`src/rtl/sdram_if_pkg.sv`:
```
// Shared definitions for the SDRAM user-side request/acknowledge interface.
// Used by the responder, the controller and the test top levels.
package sdram_if_pkg;

  localparam int SDRAM_ADDR_W = 22;
  localparam int SDRAM_DATA_W = 128;

  typedef enum logic [1:0] {
    IDLE,
    WRITE,
    READ,
    TURN
  } resp_state_t;

endpackage

```
`src/rtl/resp_mem.sv`:
```
// Register-array backing store for the handshake responder.
// Synchronous write port and a registered, resettable read port.
module resp_mem #(
  parameter int DATA_W  = 128,
  parameter int DEPTH_W = 4
) (
  input  logic               iclk,
  input  logic               ireset,
  input  logic               iwe,
  input  logic [DEPTH_W-1:0] iwaddr,
  input  logic [DATA_W-1:0]  iwdata,
  input  logic               ire,
  input  logic [DEPTH_W-1:0] iraddr,
  output logic [DATA_W-1:0]  ordata
);

  logic [DATA_W-1:0] mem [2**DEPTH_W];

  // NOTE: the array itself is deliberately not reset; only the read register is.
  // Resetting storage would turn a compact array into a wide reset fan-out.
  always_ff @(posedge iclk) begin
    if (iwe) mem[iwaddr] <= iwdata;
  end

  always_ff @(posedge iclk) begin
    if (ireset)   ordata <= '0;
    else if (ire) ordata <= mem[iraddr];
  end

endmodule

```
`src/rtl/sdram_handshake_responder.sv`:
```
// Responder end of the level-request / pulse-acknowledge SDRAM user protocol,
// backed by a small register memory with programmable completion latency.
module sdram_handshake_responder
  import sdram_if_pkg::*;
#(
  parameter int ADDR_W     = SDRAM_ADDR_W,
  parameter int DATA_W     = SDRAM_DATA_W,
  parameter int DEPTH_W    = 4,
  parameter int WR_LATENCY = 4,
  parameter int RD_LATENCY = 6
) (
  input  logic              iclk,
  input  logic              ireset,
  input  logic              iwrite_req,
  input  logic [ADDR_W-1:0] iwrite_address,
  input  logic [DATA_W-1:0] iwrite_data,
  output logic              owrite_ack,
  input  logic              iread_req,
  input  logic [ADDR_W-1:0] iread_address,
  output logic [DATA_W-1:0] oread_data,
  output logic              oread_ack,
  output logic              obusy,
  output logic              oproto_err
);

  localparam int MAX_LAT = (WR_LATENCY > RD_LATENCY) ? WR_LATENCY : RD_LATENCY;
  localparam int CNT_W   = (MAX_LAT > 1) ? $clog2(MAX_LAT) : 1;
  localparam logic [CNT_W-1:0] WR_LOAD = CNT_W'(WR_LATENCY - 1);
  localparam logic [CNT_W-1:0] RD_LOAD = CNT_W'(RD_LATENCY - 1);

  resp_state_t        state, state_d;
  logic [CNT_W-1:0]   cnt, cnt_d;
  logic [DEPTH_W-1:0] addr_q, addr_d;
  logic [DATA_W-1:0]  data_q, data_d;
  logic               wr_ack_d, rd_ack_d, err_d;
  logic               mem_we, mem_re;

  // Upper address bits alias onto the same entry by design.
  logic addr_hi_unused;
  assign addr_hi_unused = ^{iwrite_address[ADDR_W-1:DEPTH_W], iread_address[ADDR_W-1:DEPTH_W]};

  // NOTE: every signal driven here gets a default first, so no path can infer a latch.
  always_comb begin
    state_d  = state;
    cnt_d    = cnt;
    addr_d   = addr_q;
    data_d   = data_q;
    wr_ack_d = 1'b0;
    rd_ack_d = 1'b0;
    err_d    = oproto_err;
    mem_we   = 1'b0;
    mem_re   = 1'b0;

    unique case (state)
      IDLE: begin
        if (iwrite_req) begin
          addr_d  = iwrite_address[DEPTH_W-1:0];
          data_d  = iwrite_data;
          cnt_d   = WR_LOAD;
          state_d = WRITE;
        end else if (iread_req) begin
          addr_d  = iread_address[DEPTH_W-1:0];
          cnt_d   = RD_LOAD;
          state_d = READ;
        end
      end
      WRITE: begin
        if (!iwrite_req) begin
          err_d   = 1'b1;
          state_d = IDLE;
        end else if (cnt == '0) begin
          mem_we   = 1'b1;
          wr_ack_d = 1'b1;
          state_d  = TURN;
        end else begin
          cnt_d = cnt - CNT_W'(1);
        end
      end
      READ: begin
        if (!iread_req) begin
          err_d   = 1'b1;
          state_d = IDLE;
        end else if (cnt == '0) begin
          mem_re   = 1'b1;
          rd_ack_d = 1'b1;
          state_d  = TURN;
        end else begin
          cnt_d = cnt - CNT_W'(1);
        end
      end
      TURN:    state_d = IDLE;
      default: state_d = IDLE;
    endcase

    // A reset edge must never commit a pending transaction to memory.
    if (ireset) begin
      mem_we = 1'b0;
      mem_re = 1'b0;
    end
  end

  // NOTE: state registers use non-blocking assignments so every flop samples
  // pre-edge values regardless of statement order.
  always_ff @(posedge iclk) begin
    if (ireset) begin
      state      <= IDLE;
      cnt        <= '0;
      addr_q     <= '0;
      data_q     <= '0;
      owrite_ack <= 1'b0;
      oread_ack  <= 1'b0;
      obusy      <= 1'b0;
      oproto_err <= 1'b0;
    end else begin
      state      <= state_d;
      cnt        <= cnt_d;
      addr_q     <= addr_d;
      data_q     <= data_d;
      owrite_ack <= wr_ack_d;
      oread_ack  <= rd_ack_d;
      obusy      <= (state_d != IDLE);
      oproto_err <= err_d;
    end
  end

  resp_mem #(
    .DATA_W (DATA_W),
    .DEPTH_W(DEPTH_W)
  ) u_mem (
    .iclk  (iclk),
    .ireset(ireset),
    .iwe   (mem_we),
    .iwaddr(addr_q),
    .iwdata(data_q),
    .ire   (mem_re),
    .iraddr(addr_q),
    .ordata(oread_data)
  );

endmodule

```
`config.mk`:
```
export PLATFORM = ihp-sg13g2
export DESIGN_NAME = sdram_handshake_responder
export DESIGN_NICKNAME = d
export VERILOG_FILES = /design/src/rtl/sdram_if_pkg.sv /design/src/rtl/resp_mem.sv /design/src/rtl/sdram_handshake_responder.sv
export SDC_FILE = /design/constraint.sdc
export NUM_CORES = 2
export LEC_CHECK = 0
export ABC_CLOCK_PERIOD_IN_PS = 1850
export BUFFER_PORTS_ARGS = -buffer_cell sg13g2_buf_1
export CAP_MARGIN = 40
export CORE_MARGIN = 20
export CORE_UTILIZATION = 56
export CTS_CLUSTER_DIAMETER = 30
export CTS_CLUSTER_SIZE = 8
export DETAILED_ROUTE_END_ITERATION = 8
export PLACE_DENSITY_LB_ADDON = 0.08
export SYNTH_ARGS = -nofsm -noshare
export SYNTH_HDL_FRONTEND = slang
export SYNTH_SLANG_ARGS = --single-unit
```
`constraint.sdc`:
```
create_clock -name iclk -period 1.85 [get_ports iclk]
set_clock_uncertainty 0.2 [all_clocks]
set_input_delay 0.37 -clock iclk [delete_from_list [all_inputs] [get_ports iclk]]
set_output_delay 0.37 -clock iclk [all_outputs]
set_load 0.01 [all_outputs]
```
==> flow_summary.json <==
{
  "cts_max_path_buffers": 4,
  "grtUsageTotal_pct": 12.4,
  "synthToLayoutAreaGrowth_pct": 35.7,
  "drv_fanout": 1,
  "critPathCaptureType": "flop",
  "synth_ff_type": "dfrbpq_1",
  "die_w_um": 629,
  "mostFrequentLayoutCells": "mux2_1 (2,561), tiehi (2,317), dfrbpq_1 (2,312), buf_1 (901), buf_16 (868)",
  "route.metal3.wl_um": 168000,
  "vias_per_cell": 5.69,
  "period_needed_ns": 1.77,
  "drv_cap": 0,
  "antenna_cells": 0,
  "drtPass1Iterations": 5,
  "synth_seq_area_share_pct": 58.4,
  "setup_tns_ns": 0,
  "syn_area_sq_mm": 0.195,
  "status": "finished, violations left",
  "core_area_sq_mm": 0.345,
  "grt_start_max_net_pins": 17,
  "grt_pass1_wl_um": 582000,
  "cts_tree": "done",
  "routed_wl_um": 391000,
  "cts.sinks": 2317,
  "finalHoldViolations": 0,
  "timing.final.ws_setup_ns": 0.0810,
  "wl_per_cell_um": 32.8,
  "path_cells": "buf_8 -> buf_8 -> buf_2 -> buf_4 -> buf_1 -> mux2_1 -> a22oi_1 -> nand4_1 -> nor2b_1",
  "cts_made_buffers": 785,
  "ctsHtreeMaxLevel": 7,
  "tap_cells": 0,
  "utilization_pct": 76.5,
  "crit_top_cell": "buf_8",
  "die_h_um": 629,
  "slew_headroom_pct": 84.0,
  "violations": "fanout limit",
  "yosys_warnings": 1,
  "crit_type": "flop to flop",
  "cp-start-kind": "flop",
  "yosysTopAreaCell": "dfrbpq_1",
  "cp.arrival_ns": 1.94,
  "top_layer": "Metal5",
  "max_freq_mhz": 565,
  "gp_congestion": 0.480,
  "hpwl_um": 286000,
  "gr-total-overflow": 0,
  "rsz0062_at_grt": "true",
  "synth_cell_types": 31,
  "cpMaxStageDelayCell": "dfrbpq_2",
  "route.metal4.wl_um": 7780,
  "drt-metal2-wl_um": 215000,
  "max_stage_delay_ns": 0.20,
  "cts-root-buf": "buf_16",
  "ant_nets": 0,
  "drc": 0,
  "total_power_mw": 165,
  "drv_slew": 0,
  "drt_iter0_drc": 2722,
  "ios": 308,
  "syn_area_per_cell_sq_um": 26.6,
  "clk_pin_slew_ns": 0.02,
  "io_buffers": 271,
  "drive_gt1_share_pct": 16.4,
  "antenna_found_initial": 2,
  "initial_utilization_pct": 56.4,
  "first_global_vias": 73973,
  "post-route-period-util_pct": 95.6,
  "crit_required_ns": 2.02,
  "num_rows": 155,
  "vias": 67709,
  "netlist_instances": 7312,
  "p_leak_nw": 7730,
  "synth_area_leaders": "dfrbpq_1 (58%), mux2_1 (24%), mux4_1 (5.0%)",
  "worst_slew_pin_slew_ns": 0.400,
  "layout_commonest_cell": "mux2_1",
  "synth-seq-cells": 2317,
  "post-place-ws_ns": -0.376,
  "layout.nets": 11647,
  "min_path_type": "flop to flop",
  "critPathMaxFanout": 8,
  "dieArea_sq_mm": 0.396,
  "p_per_area_mw_per_mm2": 625,
  "ir_worst_vdd_uv": 30100,
  "insertion_delay_ns": 0.49,
  "synth_top_area_share_pct": 58.4,
  "setup_viol_count_final": 0
}
-- flip-flops by register name, indices dropped and copies added, names as in the netlist --
register,count
oread_ack,1
u_mem.ordata,128
state,2
u_mem.mem,2048
cnt,3
oproto_err,1
data_q,128
owrite_ack,1
obusy,1
addr_q,4
-- synth_stat cells, types with 10 or more instances --
library cell  instances
buf_8               114
mux4_1              256
a21oi_1             244
buf_16               92
nor2b_1             134
dfrbpq_1           2317
nand4_1             131
a22oi_1             281
nor2_1               26
buf_4                91
o21ai_1             129
nand2_2              10
nand2_1             362
buf_2               207
mux2_1             2561
buf_1               315
-- where the power goes --
| group | switching, mW | total [mW] | internal [mW] |
|---|---|---|---|
| clock | 23.5 | 89.5 | 66.0 |
| combinational | 2.87 | 5.81 | 2.94 |
| sequential | 0.456 | 69.6 | 69.2 |
-- routing by layer --
layer	vias up	track usage (%)
Metal1	35267	-
Metal5	-	0
Metal2	31510	30.7
Metal4	3	0.279
Metal3	929	19.6
-- cells by family (layout without fill, tap and decap cells) --
family / count (synthesis) / count (layout) / share of synthesized area [%]
mux: 2817 / 2817 / 28.9
flops: 2317 / 2317 / 58.4
buf+inv: 822 / 3102 / 6.36
simple gates: 699 / 699 / 3.06
compound gates: 656 / 656 / 3.32
other cells: 1 / 2317 / 0.00373
-- per-stage QoR --
step	hold slack, ns	instance area, sq um	cells
6_report	0.106	264000	11908
5_1_grt	0.0509	264000	11908
3_3_place_gp	0.0883	221000	10532
4_1_cts	0.00635	263000	11893
3_5_place_dp	0.105	221000	10532
2_1_floorplan	0.0985	211000	9628
-- critical path: cells and delay by family (launching register included) --
kind	cells	cell delay (ns)
buffers and inverters	5	0.72
and+or+nand+nor	2	0.26
muxes	1	0.19
AOI/OAI and AO/OA	1	0.09
DFF	1	0.20
-- repair_timing --
item,in CTS,in global routing
gates resized for setup,9,50
setup buffers,2,15
endpoints found under the setup margin,37,199
endpoints found under the hold margin,133,0
pin swaps,6,30
hold buffers,135,0
-- cell type report --
type / count / area [sq um]
inverter: 3 / 21.8
clock buffer: 880 / 37800
timing repair buffer: 1875 / 24700
sequential: 2317 / 114000
tie: 2317 / 16800
fill: 12199 / 81200
multi-input combinational: 4172 / 68700
clock inverter: 344 / 2360
-- path summary, 6_finish.rpt --
check	start	to	slack, ns	depth (start not counted)
max	addr_q[1]$_SDFFE_PP0P_	u_mem.ordata[114]$_SDFFE_PP0P_	0.08	9
min	data_q[66]$_SDFFE_PP0P_	data_q[66]$_SDFFE_PP0P_	0.11	2
max reg2reg	addr_q[1]$_SDFFE_PP0P_	u_mem.ordata[114]$_SDFFE_PP0P_	0.08	9
min reg2reg	data_q[66]$_SDFFE_PP0P_	data_q[66]$_SDFFE_PP0P_	0.11	2
No activity file was read; power rests on OpenSTA's default activity.
